[src/rtl/if_stage.sv]
// rtl/if_stage.sv - RV64I instruction fetch stage: PC, single-outstanding imem request, decode handshake
// Redirects retarget the PC in any state; a response already in flight when one arrives is dropped.
module if_stage #(
    parameter logic [63:0] RESET_PC = 64'h0000_0000_8000_0000
) (
    input  logic        clk,
    input  logic        rst,
    input  logic        redirect_valid,
    input  logic [63:0] redirect_pc,
    output logic        imem_req,
    output logic [63:0] imem_addr,
    input  logic        imem_gnt,
    input  logic        imem_rvalid,
    input  logic [31:0] imem_rdata,
    output logic        inst_valid,
    output logic [31:0] inst,
    output logic [63:0] inst_addr,
    input  logic        id_ready,
    output logic [63:0] fetch_cnt
);

    typedef enum logic [1:0] {
        IDLE,
        FETCH,
        WAIT,
        HOLD
    } state_e;

    state_e      state_q, state_d;
    logic [63:0] pc_q, pc_d;
    logic        drop_q, drop_d;
    logic [63:0] req_addr_q, req_addr_d;
    logic [31:0] inst_q, inst_d;
    logic [63:0] inst_addr_q, inst_addr_d;
    logic        inst_valid_q, inst_valid_d;
    logic [63:0] fetch_cnt_q, fetch_cnt_d;
    logic [63:0] redirect_tgt;

    assign redirect_tgt = redirect_pc & ~64'h3;

    // Request side depends only on registered state, never on inputs.
    assign imem_req   = (state_q == FETCH);
    assign imem_addr  = pc_q;
    assign inst_valid = inst_valid_q;
    assign inst       = inst_q;
    assign inst_addr  = inst_addr_q;
    assign fetch_cnt  = fetch_cnt_q;

    always_comb begin
        state_d      = state_q;
        pc_d         = pc_q;
        drop_d       = drop_q;
        req_addr_d   = req_addr_q;
        inst_d       = inst_q;
        inst_addr_d  = inst_addr_q;
        inst_valid_d = inst_valid_q;
        fetch_cnt_d  = fetch_cnt_q;

        if (inst_valid_q && id_ready) begin
            fetch_cnt_d = fetch_cnt_q + 64'd1;
        end

        case (state_q)
            IDLE: begin
                state_d = FETCH;
            end
            FETCH: begin
                if (imem_gnt) begin
                    req_addr_d = pc_q;
                    pc_d       = pc_q + 64'd4;
                    drop_d     = redirect_valid;
                    state_d    = WAIT;
                end
            end
            WAIT: begin
                if (imem_rvalid) begin
                    // A redirect in the response cycle kills the data just like a pending drop.
                    if (drop_q || redirect_valid) begin
                        drop_d  = 1'b0;
                        state_d = FETCH;
                    end else begin
                        inst_d       = imem_rdata;
                        inst_addr_d  = req_addr_q;
                        inst_valid_d = 1'b1;
                        state_d      = HOLD;
                    end
                end else if (redirect_valid) begin
                    drop_d = 1'b1;
                end
            end
            HOLD: begin
                if (id_ready || redirect_valid) begin
                    inst_valid_d = 1'b0;
                    state_d      = FETCH;
                end
            end
            default: begin
                state_d = IDLE;
            end
        endcase

        if (redirect_valid) begin
            pc_d = redirect_tgt;
        end
    end

    always_ff @(posedge clk or negedge rst) begin
        if (!rst) begin
            state_q      <= IDLE;
            pc_q         <= RESET_PC;
            drop_q       <= 1'b0;
            req_addr_q   <= 64'd0;
            inst_q       <= 32'd0;
            inst_addr_q  <= 64'd0;
            inst_valid_q <= 1'b0;
            fetch_cnt_q  <= 64'd0;
        end else begin
            state_q      <= state_d;
            pc_q         <= pc_d;
            drop_q       <= drop_d;
            req_addr_q   <= req_addr_d;
            inst_q       <= inst_d;
            inst_addr_q  <= inst_addr_d;
            inst_valid_q <= inst_valid_d;
            fetch_cnt_q  <= fetch_cnt_d;
        end
    end

endmodule

[config.mk]
export PLATFORM = asap7
export DESIGN_NAME = if_stage
export DESIGN_NICKNAME = d
export VERILOG_FILES = /design/src/rtl/if_stage.sv
export SDC_FILE = /design/constraint.sdc
export NUM_CORES = 1
export LEC_CHECK = 0
export ABC_AREA = 1
export BUFFER_PORTS_ARGS = -buffer_cell BUFx2_ASAP7_75t_R
export CAP_MARGIN = 40
export CELL_PAD_IN_SITES_DETAIL_PLACEMENT = 1
export CELL_PAD_IN_SITES_GLOBAL_PLACEMENT = 1
export CORE_ASPECT_RATIO = 0.6
export CORE_MARGIN = 2
export CORE_UTILIZATION = 45
export CORNER = BC
export DETAILED_ROUTE_END_ITERATION = 8
export GPL_TIMING_DRIVEN = 0
export PLACE_DENSITY_LB_ADDON = 0.08
export SETUP_SLACK_MARGIN = 5.0
export SYNTH_ARGS = -nofsm -noshare
export SYNTH_HDL_FRONTEND = slang
export SYNTH_SLANG_ARGS = --single-unit
[constraint.sdc]
# times in ps, capacitances in fF
create_clock -name clk -period 450 [get_ports clk]
set_input_delay 22.5 -clock clk [delete_from_list [all_inputs] [get_ports clk]]
set_output_delay 22.5 -clock clk [all_outputs]
set_load 2 [all_outputs]
[asap7_excerpts/config.mk]
# Some lines of asap7/config.mk
# A value set with ?= is a default, which the design's own settings replace.
export DONT_USE_CELLS          = *x1p*_ASAP7* *xp*_ASAP7*
export DONT_USE_CELLS          += SDF* ICG*
export IO_PLACER_H             ?= M4
export IO_PLACER_V             ?= M5
export PLACE_DENSITY ?= 0.60
export MIN_ROUTING_LAYER       ?= M2
export MIN_CLK_ROUTING_LAYER   ?= M4
export MAX_ROUTING_LAYER       ?= M7
[asap7_excerpts/tech.lef]
# Some lines of asap7/lef/asap7_tech_1x_201209.lef
LAYER M1
  TYPE ROUTING ;
  DIRECTION VERTICAL ;
  PITCH 0.036 ;
  WIDTH 0.018 ;
END M1
LAYER M2
  TYPE ROUTING ;
  DIRECTION HORIZONTAL ;
  WIDTH 0.018 ;
  PITCH 0.045 0.036 ;
END M2
LAYER M3
  TYPE ROUTING ;
  DIRECTION VERTICAL ;
  PITCH 0.036 ;
  WIDTH 0.018 ;
END M3
LAYER M4
  TYPE ROUTING ;
  DIRECTION HORIZONTAL ;
  PITCH 0.048 ;
  WIDTH 0.024 ;
END M4
LAYER M5
  TYPE ROUTING ;
  DIRECTION VERTICAL ;
  PITCH 0.048 ;
  WIDTH 0.024 ;
END M5
LAYER M6
  TYPE ROUTING ;
  DIRECTION HORIZONTAL ;
  PITCH 0.064 ;
  WIDTH 0.032 ;
END M6
LAYER M7
  TYPE ROUTING ;
  DIRECTION VERTICAL ;
  PITCH 0.064 ;
  WIDTH 0.032 ;
  TYPE ROUTING ;
  DIRECTION VERTICAL ;
END M7
# Some lines of asap7/lef/asap7sc7p5t_28_R_1x_220121a.lef
SITE asap7sc7p5t
  CLASS CORE ;
  SIZE 0.054 BY 0.270 ;
END asap7sc7p5t
[asap7_excerpts/setRC.tcl]
# Some lines of asap7/setRC.tcl
# kohm/um and fF/um, for estimates until the routed wires are extracted.
set_layer_rc -layer M2 -resistance 4.62311E-02 -capacitance 1.84542E-01
set_layer_rc -layer M3 -resistance 3.63251E-02 -capacitance 1.53955E-01
set_layer_rc -layer M4 -resistance 2.03083E-02 -capacitance 1.89434E-01
set_layer_rc -layer M5 -resistance 1.93005E-02 -capacitance 1.71593E-01
set_layer_rc -layer M6 -resistance 1.18619E-02 -capacitance 1.76146E-01
set_layer_rc -layer M7 -resistance 1.25311E-02 -capacitance 1.47030E-01
set_wire_rc -signal -resistance 3.23151E-02 -capacitance 1.73323E-01
set_wire_rc -clock -resistance 5.13971E-02 -capacitance 1.44549E-01
[asap7_excerpts/cells.lib]
/* Parts of the Liberty data used for synthesis and timing (excerpt, values as in the source). It
   holds, for a selection of cell families, the type with the most total area after synthesis of the
   first run. Some cells of the worst setup path after synthesis of the first run are included. Some
   of that path's arcs have their delay table, with only the index points near the path's slews and
   loads. Units and nominal conditions, the same in each file, are given once. Other cells,
   attributes and tables are omitted. */
/* asap7/lib/NLDM/asap7sc7p5t_AO_RVT_FF_nldm_211120.lib.gz */
library (asap7sc7p5t_AO_RVT_FF_nldm_211120) {
  delay_model : table_lookup;
  capacitive_load_unit (1,ff);
  leakage_power_unit : "1pW";
  time_unit : "1ps";
  voltage_unit : "1V";
  nom_temperature : 0;
  nom_voltage : 0.77;
  operating_conditions (PVT_0P77V_0C) {
    process : 1;
    temperature : 0;
    voltage : 0.77;
  }
  cell (AO21x1_ASAP7_75t_R) {
    area : 0.08748;
    leakage_power () {
      value : 82.0151;
    }
    pin (Y) {
      direction : output;
      function : "(A1 * A2) + (B)";
    }
    pin (A1) {
      direction : input;
      capacitance : 0.620008;
    }
    pin (A2) {
      direction : input;
      capacitance : 0.634173;
    }
    pin (B) {
      direction : input;
      capacitance : 0.634463;
    }
  }
}
/* asap7/lib/NLDM/asap7sc7p5t_INVBUF_RVT_FF_nldm_220122.lib.gz */
library (asap7sc7p5t_INVBUF_RVT_FF_nldm_211120) {
  lu_table_template (delay_template_7x7_x1) {
    variable_1 : input_net_transition;
    variable_2 : total_output_net_capacitance;
  }
  cell (INVx2_ASAP7_75t_R) {
    area : 0.05832;
    pin (Y) {
      direction : output;
      function : "!A";
      timing () {
        related_pin : "A";
        timing_sense : negative_unate;
        timing_type : combinational;
        cell_rise (delay_template_7x7_x1) {
          index_1 ("20, 40, 80");
          index_2 ("1.44, 2.88");
          values ( \
            "8.25895, 11.2629", \
            "10.978, 14.9511", \
            "14.7425, 20.1642" \
          );
        }
      }
    }
    pin (A) {
      direction : input;
      capacitance : 1.32045;
    }
  }
}
/* asap7/lib/NLDM/asap7sc7p5t_SIMPLE_RVT_FF_nldm_211120.lib.gz */
library (asap7sc7p5t_SIMPLE_RVT_FF_nldm_250407) {
  lu_table_template (delay_template_7x7) {
    variable_1 : input_net_transition;
    variable_2 : total_output_net_capacitance;
  }
  cell (NAND2x1_ASAP7_75t_R) {
    area : 0.08748;
    cell_leakage_power : 73.0228;
    leakage_power () {
      value : 73.0228;
    }
    pin (Y) {
      direction : output;
      function : "(!A) + (!B)";
      timing () {
        related_pin : "B";
        timing_sense : negative_unate;
        timing_type : combinational;
        cell_rise (delay_template_7x7) {
          index_1 ("20, 40");
          index_2 ("2.88, 5.76, 11.52");
          values ( \
            "17.2648, 25.0184, 40.2995", \
            "22.7989, 31.8865, 47.2529" \
          );
        }
      }
    }
    pin (A) {
      direction : input;
      capacitance : 1.07898;
    }
    pin (B) {
      direction : input;
      capacitance : 1.08055;
    }
  }
  cell (NOR2x1_ASAP7_75t_R) {
    area : 0.08748;
    cell_leakage_power : 45.8729;
    leakage_power () {
      value : 45.8729;
    }
    pin (Y) {
      direction : output;
      function : "(!A * !B)";
      timing () {
        related_pin : "A";
        timing_sense : negative_unate;
        timing_type : combinational;
        cell_fall (delay_template_7x7) {
          index_1 ("10, 20, 40, 80");
          index_2 ("2.88, 5.76");
          values ( \
            "13.7406, 20.5226", \
            "16.8839, 23.7075", \
            "21.8466, 29.9675", \
            "28.4973, 39.1519" \
          );
        }
      }
      timing () {
        related_pin : "B";
        timing_sense : negative_unate;
        timing_type : combinational;
        cell_fall (delay_template_7x7) {
          index_1 ("10, 20");
          index_2 ("0.72, 1.44, 2.88");
          values ( \
            "7.09374, 9.07232, 12.5792", \
            "8.81029, 11.4265, 15.6103" \
          );
        }
      }
    }
    pin (A) {
      direction : input;
      capacitance : 1.08944;
    }
    pin (B) {
      direction : input;
      capacitance : 1.10419;
    }
  }
  cell (NOR3x1_ASAP7_75t_R) {
    area : 0.16038;
    pin (Y) {
      direction : output;
      function : "(!A * !B * !C)";
      timing () {
        related_pin : "A";
        timing_sense : negative_unate;
        timing_type : combinational;
        cell_fall (delay_template_7x7) {
          index_1 ("10, 20, 40");
          index_2 ("2.88, 5.76, 11.52, 23.04");
          values ( \
            "13.5747, 20.4699, 33.9674, 60.7125", \
            "16.6124, 23.555, 37.1067, 63.9115", \
            "21.1635, 29.624, 43.4832, 70.3211" \
          );
        }
      }
    }
    pin (A) {
      direction : input;
      capacitance : 1.43523;
    }
    pin (B) {
      direction : input;
      capacitance : 1.39649;
    }
    pin (C) {
      direction : input;
      capacitance : 1.3572;
    }
  }
  cell (XOR2x2_ASAP7_75t_R) {
    area : 0.16038;
    cell_leakage_power : 157.72;
    leakage_power () {
      value : 157.72;
    }
    pin (Y) {
      direction : output;
      function : "(A * !B) + (!A * B)";
      timing () {
        related_pin : "A";
        timing_sense : non_unate;
        timing_type : combinational;
        cell_rise (delay_template_7x7) {
          index_1 ("10, 20, 40");
          index_2 ("1.44, 2.88");
          values ( \
            "24.9618, 27.5928", \
            "27.5547, 30.1879", \
            "31.3886, 34.001" \
          );
        }
      }
    }
    pin (A) {
      direction : input;
      capacitance : 0.995826;
    }
    pin (B) {
      direction : input;
      capacitance : 1.08174;
    }
  }
}
/* asap7/lib/NLDM/asap7sc7p5t_SEQ_RVT_FF_nldm_220123.lib */
library (asap7sc7p5t_SEQ_RVT_FF_nldm_220123) {
  lu_table_template (delay_template_7x7) {
    variable_1 : input_net_transition;
    variable_2 : total_output_net_capacitance;
  }
  cell (DFFASRHQNx1_ASAP7_75t_R) {
    area : 0.37908;
    leakage_power () {
      value : 190.671;
    }
    pin (QN) {
      direction : output;
      function : "IQN";
      timing () {
        related_pin : "CLK";
        timing_sense : non_unate;
        timing_type : rising_edge;
        cell_rise (delay_template_7x7) {
          index_1 ("5, 10, 20");
          index_2 ("2.88, 5.76, 11.52");
          values ( \
            "46.3054, 55.9834, 72.4464", \
            "47.8334, 57.5094, 74.0094", \
            "50.5411, 60.2201, 76.7139" \
          );
        }
      }
    }
    pin (CLK) {
      direction : input;
      capacitance : 0.503152;
    }
    pin (D) {
      direction : input;
      capacitance : 0.623429;
    }
    pin (RESETN) {
      direction : input;
      capacitance : 0.802909;
    }
    pin (SETN) {
      direction : input;
      capacitance : 1.16446;
    }
    ff (IQN,IQNN) {
      clear : "!SETN";
      clocked_on : "CLK";
      next_state : "!D";
      preset : "!RESETN";
    }
  }
}
# Yosys cells after proc, flatten, opt, wreduce, memory -nomap -nowiden
# Index checks and enable logic that the tools add are counted.
[op_classes] n_mux=17 addsub=2 bitwise=1 reduce_logical=14 n_eq_ne=9
[ops] cell="$mux 64" n=3
[ops] cell="$add 64x1->64 const B" n=1
[ops] cell="$add 64x3->64 const B" n=1
[ops] cell="$mux 2" n=4
[ops] cell="$pmux 2 s4" n=1
[ops] cell="$reduce_and 4->1" n=2
[ops] cell="$reduce_bool 2->1" n=4
[ops] cell="$mux 1" n=7
[ops] cell="$ne 2x2->1 const B" n=3
[ops] cell="$ne 3x3->1 const B" n=2
[ops] cell="$reduce_and 3->1" n=2
[ops] cell="$eq 2x2->1 const B" n=2
[ops] cell="$pmux 1 s2" n=2
[ops] cell="$reduce_and 2->1" n=2
[ops] cell="$eq 2x1->1 const B" n=1
[ops] cell="$logic_not 2->1" n=1
[ops] cell="$logic_or 1x1->1" n=2
[ops] cell="$ne 2x1->1 const B" n=1
[ops] cell="$logic_and 1x1->1" n=1
[ops] cell="$not 1->1" n=1
[totals] regBits=292 out_inout_bits=226 wordCells=51 input_bits=102

# Longest topological paths before layout
# Gate-level depths: netlist of the first run.
[logic_depth] ltp_word=4 ltp_mapped=9 mapped_depth_nobuf=9

# Least setup slack after synthesis of the first run
# OpenSTA, ideal clock, no wires.
[synth_path] kind="flip-flop to flip-flop" start="register fetch_cnt_q[3], in the netlist fetch_cnt[3]" end="register fetch_cnt_q[27], in the netlist fetch_cnt[27]" path_stages_with_launch=9 path_buffers=0 slack_ps=236.4 arrival_ps=198.9 setup_time_ps=14.7 required_ps=435.3 period_less_slack_ps=213.6 cell_sequence="DFFASRHQNx1 NOR2x1 NAND2x1 NOR2x2 NAND3x1 NOR3x1 INVx2 NOR2x1 XOR2x2"
[synth_via] elab_chain_cells=1
[synth_rtl] item="from (decl)" line_no="36" rtl="logic [63:0] fetch_cnt_q, fetch_cnt_d;"
[synth_rtl] item="from (signal assigned)" line_no="125" rtl="fetch_cnt_q <= fetch_cnt_d;"
[synth_rtl] item="$add 64x1->64" line_no="60" rtl="fetch_cnt_d = fetch_cnt_q + 64'd1;"
# Every way passes these cells.
# A chain may end at the register's enable or synchronous reset.

# Worst setup path after layout of the first run
[layout_path] start="register pc_q[2], in the netlist imem_addr[2]" end="register pc_q[51], in the netlist imem_addr[51]"
[layout_via] elab_chain_cells=4
[layout_rtl] item="from (decl)" line_no="30" rtl="logic [63:0] pc_q, pc_d;"
[layout_rtl] item="from (signal assigned)" line_no="119" rtl="pc_q <= pc_d;"
[layout_rtl] item="$add 64x3->64" line_no="70" rtl="pc_d = pc_q + 64'd4;"
[layout_rtl] item="$mux 64" line_no="68" rtl="if (imem_gnt) begin"
[layout_rtl] item="$mux 64" line_no="63" rtl="case (state_q)"
[layout_rtl] item="$mux 64" line_no="102" rtl="if (redirect_valid) begin"
# Every way passes these cells. The select of a mux whose other input is x is not followed.

# The excerpt's cells in the synthesized netlist of the first run
[synth_cell_usage] cell_type="DFFASRHQNx1" n=286 total_area_um2=108.417
[synth_cell_usage] cell_type="NOR2x1" n=361 total_area_um2=31.580
[synth_cell_usage] cell_type="AO21x1" n=199 total_area_um2=17.409
[synth_cell_usage] cell_type="NAND2x1" n=199 total_area_um2=17.409
[synth_cell_usage] cell_type="XOR2x2" n=87 total_area_um2=13.953
[synth_cell_usage] cell_type="NOR3x1" n=10 total_area_um2=1.604
[synth_cell_usage] cell_type="INVx2" n=7 total_area_um2=0.408
[synth_cell_usage] cell_type="types not in the excerpt (26)" n=624 total_area_um2=51.424
[synth_cell_usage] cell_type="all cells" n=1773 total_area_um2=242.203

# Worst setup path after synthesis of the first run, arc by arc
# OpenSTA, ideal clock, no wires.
[synth_path_start] kind="flip-flop to flip-flop" launch_clk_at_ps=0.0
[synth_arcs] cell_type="DFFASRHQNx1" pins="CLK to QN" edge_in_out="rise to rise" in_slew_ps=0.0 load_fF=3.92 cell_delay_ps=48.3
[synth_arcs] cell_type="NOR2x1" pins="A to Y" edge_in_out="rise to fall" in_slew_ps=33.4 load_fF=3.60 cell_delay_ps=22.1
[synth_arcs] cell_type="NAND2x1" pins="B to Y" edge_in_out="fall to rise" in_slew_ps=27.0 load_fF=3.66 cell_delay_ps=21.4
[synth_arcs] cell_type="NOR2x2" pins="B to Y" edge_in_out="rise to fall" in_slew_ps=29.7 load_fF=5.60 cell_delay_ps=17.6
[synth_arcs] cell_type="NAND3x1" pins="A to Y" edge_in_out="fall to rise" in_slew_ps=23.4 load_fF=2.35 cell_delay_ps=17.5
[synth_arcs] cell_type="NOR3x1" pins="A to Y" edge_in_out="rise to fall" in_slew_ps=26.2 load_fF=5.90 cell_delay_ps=25.8
[synth_arcs] cell_type="INVx2" pins="A to Y" edge_in_out="fall to rise" in_slew_ps=38.6 load_fF=2.21 cell_delay_ps=12.9
[synth_arcs] cell_type="NOR2x1" pins="B to Y" edge_in_out="rise to fall" in_slew_ps=15.5 load_fF=1.00 cell_delay_ps=8.9
[synth_arcs] cell_type="XOR2x2" pins="A to Y" edge_in_out="fall to rise" in_slew_ps=13.6 load_fF=0.62 cell_delay_ps=24.4
[synth_path_end] arrival_ps=198.9 required_ps=435.3 slack_ps=236.4

==> results of run 1 <==
[repair_timing]
item,in CTS,in global routing
hold endpoints to repair,302,2
setup buffers,0,0
hold buffers,271,2
[worst max path at each step]
stage               slack [ps]  cells after the start            end          from
finish                     187                      9  imem_addr[51]  imem_addr[2]
global route               176                     10  imem_addr[54]  imem_addr[5]
CTS                        191                     10  imem_addr[54]  imem_addr[5]
detailed placement         206                      9  imem_addr[54]  imem_addr[5]
global placement          -107                      1  imem_addr[31]           rst
floorplan                  236                      8  fetch_cnt[27]  fetch_cnt[3]
[report_power, final]
group	switching, uW	total [uW]	internal (uW)
Sequential	240	1520	1280
Clock	360	726	366
Combinational	909	1630	718
[per-layer routing]
| layer | track usage (%) | vias up | part of all wire, % |
|---|---|---|---|
| M7 | 0 | - | 0 |
| M6 | 0.1885 | 0 | 0.16 |
| M5 | 2.437 | 2 | 3.6 |
| M4 | 4.612 | 253 | 14 |
| M3 | 22.40 | 1559 | 43 |
| M2 | 31.57 | 11350 | 39 |
| M1 | - | 7011 | - |
[logic make-up after synthesis]
kind of cell / share of synthesized area [%]
AND/OR/NAND/NOR: 27.98
XOR/XNOR: 6.194
buffers and inverters: 7.025
flip-flops: 44.76
other: 0.03612
AO/OA/AOI/OAI: 14.00
[worst register-to-register path: cells and delay by family, from the launching register on]
kind | cells | stage delay [ps]
xor+xnor | 1 | 24
simple gates | 6 | 148
flops | 1 | 53
buf+inv | 1 | 17
compound gates | 1 | 9
[final cells by class]
class                      instances  area (sq um)
buffer                            64         4.913
clock buffer                      21         5.730
clock inverter                     6        0.9769
fill                            4068         213.6
inverter                         273         12.10
multi-input combinational       1148         116.7
sequential                       286         108.4
tap                              163         4.753
tie                              290         12.68
timing repair buffer             595         44.19
[synth_stat cells, types with 2 or more instances]
| master | number | area, sq um |
|---|---|---|
| AND2x2 | 27 | 2.362 |
| NAND2x2 | 10 | 1.458 |
| AO21x1 | 199 | 17.41 |
| NOR3x1 | 10 | 1.604 |
| NAND2x1 | 199 | 17.41 |
| OA21x2 | 8 | 0.8165 |
| INVx1 | 264 | 11.55 |
| AND3x1 | 62 | 5.424 |
| INVx2 | 7 | 0.4082 |
| AO22x1 | 28 | 3.674 |
| XOR2x2 | 87 | 13.95 |
| BUFx3 | 8 | 0.6998 |
| DFFASRHQNx1 | 286 | 108.4 |
| BUFx2 | 53 | 3.864 |
| NAND3x1 | 27 | 4.330 |
| OR4x1 | 3 | 0.3062 |
| NOR2x2 | 11 | 1.604 |
| BUFx4f | 3 | 0.3499 |
| OAI21x1 | 61 | 7.115 |
| AOI22x1 | 30 | 4.374 |
| OR2x2 | 2 | 0.1750 |
| XOR2x1 | 6 | 1.050 |
| INVx3 | 2 | 0.1458 |
| NOR2x1 | 361 | 31.58 |
| AO221x1 | 2 | 0.2916 |
| AND4x1 | 10 | 1.021 |
[per-stage QoR]
| stage | worst slack [ps] | hold WS [ps] | power, uW | setup TNS (ps) | util (%) |
|---|---|---|---|---|---|
| 3_3_place_gp | -107.2 | 37.40 | 3057 | -107.2 | 53.96 |
| 3_5_place_dp | 205.8 | 26.22 | 3069 | 0 | 54.16 |
| 2_1_floorplan | 236.4 | -3.292 | 2585 | 0 | - |
| 5_1_grt | 176.4 | 0.09586 | 3990 | 0 | 59.24 |
| 4_1_cts | 191.3 | 0.02626 | 3861 | 0 | 59.21 |
| 6_report | 187.5 | 1.233 | 3871 | 0 | 59.24 |
[registers in the layout, summed over array words and instances (netlist names)]
register and flops:
inst_valid 1, state_q 2, inst_addr 62, imem_addr 62, fetch_cnt 64, inst 32, req_addr_q 62, drop_q 1
==> impl_metrics.env, run 1 <==
export IMPL_ctsResizeCount=0
export IMPL_setup_violations=0
export IMPL_synthDistinctLibCells=33
export IMPL_grt_max_degree=96
export IMPL_path_cells="NOR2x2 > NAND2x2 > NOR2x2 > NAND2x2 > NOR2x1 > AND2x2 > XOR2x2 > OAI21x1 > BUFx2"
export IMPL_routed_via_density=7.089
export IMPL_wl_m2_um=3145
export IMPL_fin_area_sq_um=310.5
export IMPL_nets=2776
export IMPL_grt_overflow_total=0
export IMPL_start_util_pct=46.22
export IMPL_root_buffer="BUFx8"
export IMPL_relSlewSlack_pct=31.24
export IMPL_dieArea_sq_um=745.9
export IMPL_crit_type="register to register"
export IMPL_r2r_cells=9
export IMPL_cts_made_buffers=16
export IMPL_drc=0
export IMPL_hp_start="redirect_pc[58]"
export IMPL_layout_commonest_cell="BUFx2"
export IMPL_synthFlopType="DFFASRHQNx1"
export IMPL_maxSlewViolCount=0
export IMPL_grtUsageTotal_pct=12.44
export IMPL_wl_um=7968
export IMPL_hold_path_class="primary input to register"
export IMPL_m4_length_um=1108
export IMPL_rr_startpoint="imem_addr[2]"
export IMPL_io_buffers=319
export IMPL_leakagePower_uw=0.1502
export IMPL_final_cell_mix="BUFx2, NOR2x1, DFFASRHQNx1, TIEHIx1, INVx1"
export IMPL_drtAntennaViolNets=0
export IMPL_clock_sinks=286
export IMPL_hold_path_depth=6
export IMPL_drt_initial_drc_count=385
export IMPL_clock_path_buffers=3
export IMPL_start_kind="register"
export IMPL_clock_latency_ps=70
export IMPL_worstPathRequired_ps=502
export IMPL_status="finished clean"
export IMPL_die_x_um=33.95
export IMPL_vias=20180
export IMPL_max_stage_delay_ps=53
export IMPL_rsz0062_at_grt="false"
export IMPL_diodes=0
export IMPL_setup_worst_path_end_class="register"
export IMPL_ys_warn_count=1
export IMPL_arrival_ps=315
export IMPL_syn_area_sq_um=242.2
export IMPL_grt_pass1_wl_um=11530
export IMPL_wl_per_cell_um=2.800
export IMPL_wl_m3_um=3411
export IMPL_post_route_period_util_pct=58.34
export IMPL_drive_gt1_share_pct=31.35
export IMPL_irDropWorstVdd_uv=5153
export IMPL_critPathTopFamily="simple AND/OR/NAND/NOR gates"
export IMPL_postPlaceCellArea_sq_um=283.8
export IMPL_path_max_fanout=7
export IMPL_fmax_ghz=3.809
export IMPL_finClkSkew_ps=9.477
export IMPL_dpl_cell_count=2546
export IMPL_fin_cells=2846
export IMPL_row_count=65
export IMPL_drtPass1Iterations=4
export IMPL_grt_pass1_vias=18440
export IMPL_timing_rr_end="imem_addr[51]"
export IMPL_hold_violations=0
export IMPL_tritoncts="built"
export IMPL_worst_hold_path_endpoint="imem_addr[58]"
export IMPL_power_per_cell_area_nw_per_um2=12470
export IMPL_io_pins=328
export IMPL_ys_seq_area_share_pct=44.76
export IMPL_fin_crit_ps=262.5
export IMPL_syn_instance_count=1773
export IMPL_path_buf_inv=1
export IMPL_r2r_setup_slack_ps=187
export IMPL_tightestPinTransition_ps=220.0
export IMPL_die_height_um=21.97
export IMPL_place_congestion=0.6180
export IMPL_core_area_sq_um=524.1
export IMPL_avgSynthCellArea_sq_um=0.1366
export IMPL_htreeDepth=1
export IMPL_cap_violations=0
export IMPL_slowest_stage="DFFASRHQNx1"
export IMPL_ys_ff_latch=286
export IMPL_syn2layout_area_growth_pct=28.18
export IMPL_clk_pin_slew_worst_paths_ps=22
export IMPL_hpwl_um=6061
export IMPL_postSynth_asyncResetShare_pct=100.0
No activity file was read; power rests on OpenSTA's default activity.
==> run 2: changes to the inputs <==
- clock period: 450 -> 247 ps (I/O delays scaled with it)
==> impl_metrics.env, run 2 (same netlist as run 1, synthesis figures left out) <==
export IMPL_status="finished clean"
export IMPL_rsz0062_at_grt="true"
export IMPL_worstPathRequired_ps=299
export IMPL_worst_slack_ps=9.419
export IMPL_grt_util_m3_pct=24.03
export IMPL_grt_max_degree=96
export IMPL_io_pins=328
export IMPL_clock_path_buffers=3
export IMPL_io_buffers=319
export IMPL_core_area_sq_um=524.1
export IMPL_path_max_fanout=7
export IMPL_layout_commonest_cell="BUFx2"
export IMPL_setup_violations=0
export IMPL_start_util_pct=46.22
export IMPL_hold_path_class="primary input to register"
export IMPL_grt_pass1_vias=18980
export IMPL_nets=2876
export IMPL_wl_per_cell_um=2.812
export IMPL_largest_reg_flops=64
export IMPL_finClkSkew_ps=8.981
export IMPL_drtPass1Iterations=4
export IMPL_r2r_cells=7
export IMPL_clk_pin_slew_worst_paths_ps=20
export IMPL_clock_latency_ps=69
export IMPL_dieArea_sq_um=745.9
export IMPL_drive_gt1_share_pct=34.06
export IMPL_relSlewSlack_pct=11.00
export IMPL_holdWs_ps=1.839
export IMPL_gr_usage_m4_pct=4.632
export IMPL_wl_um=8285
export IMPL_start_kind="register"
export IMPL_clock_sinks=286
export IMPL_irDropWorstVdd_uv=9415
export IMPL_power_per_cell_area_nw_per_um2=22540
export IMPL_tightestPinTransition_ps=284.8
export IMPL_grt_pass1_wl_um=11960
export IMPL_leakagePower_uw=0.1568
export IMPL_setup_worst_path_end_class="register"
export IMPL_cap_violations=0
export IMPL_row_count=65
export IMPL_routed_via_density=7.031
export IMPL_die_x_um=33.95
export IMPL_crit_type="register to register"
export IMPL_fin_crit_ps=237.6
export IMPL_hpwl_um=6061
export IMPL_drt_initial_drc_count=345
export IMPL_fin_util_pct=60.81
export IMPL_vias=20710
export IMPL_final_cell_mix="BUFx2, NOR2x1, DFFASRHQNx1, TIEHIx1, INVx1"
export IMPL_arrival_ps=290
export IMPL_busiest_layer="M2"
export IMPL_place_congestion=0.6180
export IMPL_drc=0
export IMPL_syn2layout_area_growth_pct=31.59
export IMPL_die_height_um=21.97
export IMPL_root_buffer="BUFx8"
export IMPL_drtAntennaViolNets=0
export IMPL_htreeDepth=1
export IMPL_pre_cts_ws_ps=2.810
export IMPL_grtUsageTotal_pct=12.89
export IMPL_grt_overflow_total=0
export IMPL_total_power_uw=7183
export IMPL_cts_made_buffers=16
export IMPL_diodes=0
export IMPL_postPlaceCellArea_sq_um=283.8
export IMPL_hold_path_depth=6
export IMPL_hold_violations=0
export IMPL_maxSlewViolCount=0
export IMPL_fin_area_sq_um=318.7
export IMPL_m2_usage_pct=32.06
export IMPL_post_route_period_util_pct=96.19
export IMPL_fmax_ghz=4.209
export IMPL_tritoncts="built"
-- run 2: final cells by class --
cell class	instances	area, sq um
Timing Repair Buffer	695	51.99
Clock buffer	21	5.730
Multi-Input combinational cell	1148	117.0
Sequential cell	286	108.4
Fill cell	4141	205.4
Clock inverter	6	0.9769
Tie cell	290	12.68
Buffer	64	4.972
Tap cell	163	4.753
Inverter	273	12.13
-- run 2: metal layers --
layer | wire, um | vias up
M1 | - | 7212
M2 | 3183 | 11590
M3 | 3655 | 1653
M4 | 1148 | 253
M5 | 285 | 2
M6 | 13 | 0
M7 | 0 | -
-- run 2: path summary, 6_finish.rpt --
kind / start / slack (ps) / endpoint
setup / recovery: inst_valid / 9 / fetch_cnt[62]
hold reg to reg: inst_addr[27] / 48 / inst_addr[27]
max in group asynchronous: rst / 39 / inst_addr[59]
min in group asynchronous: rst / 8 / inst_addr[37]
setup reg to reg: inst_valid / 9 / fetch_cnt[62]
hold / removal: imem_rdata[21] / 2 / inst[21]
-- run 2: power breakdown --
group / internal [uW] / switching [uW]
clock: 668 / 659
sequential: 2330 / 438
combinational: 1390 / 1700
total: 4380 / 2800
-- run 2: metrics by stage --
stage / setup TNS [ps] / cells
final: 0 / 2946
after detailed placement: 0 / 2546
after global routing: 0 / 2946
after CTS: 0 / 2917
after floorplan: 0 / 2061
after global placement: -38380 / 2543
-- run 2: timing repair --
action	4_1_cts	5_1_grt
setup buffers	2	29
resized for setup	0	10
cloned	0	0
endpoints found under the setup margin	5	65
hold buffers	342	0
pin swaps	1	11
endpoints found under the hold margin	303	0
-- run 2: worst max-delay path, stage by stage (launching register included) --
cell,delay [ps]
DFFASRHQNx1,50
NOR2x2,25
NAND3x1,32
NOR2x1,20
NAND2x1,21
NOR2x1,22
NAND3x1,15
XOR2x2,26
==> run 3: changes to the inputs <==
- SETUP_SLACK_MARGIN: 5.0 -> 20.0
==> impl_metrics.env, run 3 (same netlist as run 1, synthesis figures left out) <==
export IMPL_status="finished clean"
export IMPL_wl_m2_um=3212
export IMPL_start_kind="register"
export IMPL_irDropWorstVdd_uv=9347
export IMPL_grt_max_degree=96
export IMPL_syn2layout_area_growth_pct=33.99
export IMPL_hold_violations=0
export IMPL_crit_type="register to register"
export IMPL_hpwl_um=6061
export IMPL_rr_startpoint="fetch_cnt[1]"
export IMPL_leakagePower_uw=0.1638
export IMPL_io_buffers=319
export IMPL_grtUsageTotal_pct=12.93
export IMPL_wl_per_cell_um=2.804
export IMPL_timing_rr_end="fetch_cnt[52]"
export IMPL_setup_worst_path_end_class="register"
export IMPL_place_congestion=0.6180
export IMPL_tritoncts="built"
export IMPL_path_cells="NOR2x2 > NAND2x2 > BUFx6f > NOR2x2 > NAND3x1 > NOR2x1 > NAND2x1 > NOR2x1 > XOR2x2"
export IMPL_routed_via_density=7.034
export IMPL_hold_path_class="primary input to register"
export IMPL_clock_latency_ps=69
export IMPL_diodes=0
export IMPL_finClkSkew_ps=9.284
export IMPL_clock_sinks=286
export IMPL_fill_cells=4168
export IMPL_htreeDepth=1
export IMPL_crit_path_start="fetch_cnt[1]"
export IMPL_worst_slack_ps=14.69
export IMPL_drive_gt1_share_pct=35.75
export IMPL_pre_cts_ws_ps=2.810
export IMPL_core_area_sq_um=524.1
export IMPL_worstPathRequired_ps=297
export IMPL_fmax_ghz=4.305
export IMPL_die_x_um=33.95
export IMPL_root_buffer="BUFx8"
export IMPL_cap_violations=0
export IMPL_maxSlewViolCount=0
export IMPL_grt_pass1_vias=19070
export IMPL_fin_util_pct=61.92
export IMPL_post_route_period_util_pct=94.05
export IMPL_drtAntennaViolNets=0
export IMPL_rsz0062_at_grt="true"
export IMPL_m4_length_um=1174
export IMPL_largest_reg_flops=64
export IMPL_drtPass1Iterations=4
export IMPL_clk_pin_slew_worst_paths_ps=17
export IMPL_drc=0
export IMPL_setup_violations=0
export IMPL_slowest_stage="DFFASRHQNx1"
export IMPL_crit_end="fetch_cnt[52]"
export IMPL_path_depth=9
export IMPL_nets=2932
export IMPL_cts_made_buffers=16
export IMPL_grt_pass1_wl_um=11970
export IMPL_critPathTopFamily="simple AND/OR/NAND/NOR gates"
export IMPL_tightestPinTransition_ps=220.4
export IMPL_relSlewSlack_pct=31.12
export IMPL_wl_um=8417
export IMPL_power_per_cell_area_nw_per_um2=22290
export IMPL_clock_path_buffers=3
export IMPL_drt_initial_drc_count=394
export IMPL_grt_overflow_total=0
export IMPL_r2r_setup_slack_ps=15
export IMPL_max_stage_delay_ps=50
export IMPL_dieArea_sq_um=745.9
export IMPL_fin_crit_ps=232.3
export IMPL_r2r_cells=9
export IMPL_start_util_pct=46.22
export IMPL_path_buf_inv=1
export IMPL_io_pins=328
export IMPL_die_height_um=21.97
export IMPL_path_max_fanout=5
export IMPL_wl_m3_um=3748
export IMPL_layout_commonest_cell="BUFx2"
export IMPL_arrival_ps=282
export IMPL_row_count=65
export IMPL_vias=21120
export IMPL_final_cell_mix="BUFx2, NOR2x1, DFFASRHQNx1, TIEHIx1, INVx1"
==> run 3: cell types whose count changed in the layout (fill, tap and decap cells not counted), sizes merged <==
cell and delta:
BUF +56
==> run 3: metrics by stage <==
step | instance area, sq um | hold slack, ps | power, uW | TNS [ps] | instances
after global routing | 324.5 | 0.2257 | 7445 | 0 | 3002
after detailed placement | 283.8 | 16.07 | 5591 | 0 | 2546
after CTS | 318.5 | 0.07239 | 7111 | 0 | 2944
final | 324.5 | 3.362 | 7233 | 0 | 3002
after floorplan | 254.8 | -13.44 | 4709 | 0 | 2061
after global placement | 282.8 | 27.25 | 5569 | -38380 | 2543
==> run 3: layer usage <==
layer,share of wire [%],GRT usage [%],vias to the layer above
M1,-,-,7325
M2,38,32.27,11880
M3,45,24.01,1656
M4,14,4.653,252
M5,3.2,2.314,2
M6,0.15,0.1885,0
M7,0,0,-
==> run 3: power breakdown <==
part / internal [uW] / leakage (uW) / total (uW) / switching [uW]
Sequential: 2330 / 0.0323 / 2750 / 425
Clock: 668 / 0.00611 / 1320 / 654
Combinational: 1420 / 0.125 / 3160 / 1730
Total: 4420 / 0.164 / 7230 / 2810
==> run 3: worst reg2reg max path, delay by kind of cell, from the launching register on <==
kind	cells	stage delay [ps]
buffers and inverters	1	17
DFF	1	50
and+or+nand+nor	7	121
xor gates and xnor gates	1	25
==> run 3: how the worst min path moves through the flow <==
stage,startpoint,end,cells past startpoint
2_1_floorplan,rst,imem_addr[31],0
3_3_place_gp,redirect_pc[41],imem_addr[41],3
3_5_place_dp,rst,inst_addr[35],1
4_1_cts,imem_rdata[2],inst[2],6
5_1_grt,redirect_valid,imem_addr[4],4
6_report,redirect_valid,imem_addr[4],4
==> run 3: cell type report <==
class                           instances  area [sq um]  area share, %
Tie cell                              290         12.68          3.909
Inverter                              273         12.13          3.738
Sequential cell                       286         108.4          33.41
Tap cell                              163         4.753          1.465
Multi-Input combinational cell       1148         117.6          36.24
Clock inverter                          6        0.9769         0.3010
Timing Repair Buffer                  751         57.15          17.61
Buffer                                 64         5.074          1.563
Clock buffer                           21         5.730          1.766
==> run 3: repair_timing <==
item | 4_1_cts | 5_1_grt
hold endpoints to repair | 303 | 0
endpoints found under the setup margin | 95 | 86
pin swaps | 8 | 36
gates resized for setup | 9 | 18
cloned | 0 | 0
hold buffers | 341 | 0
setup buffers | 30 | 58
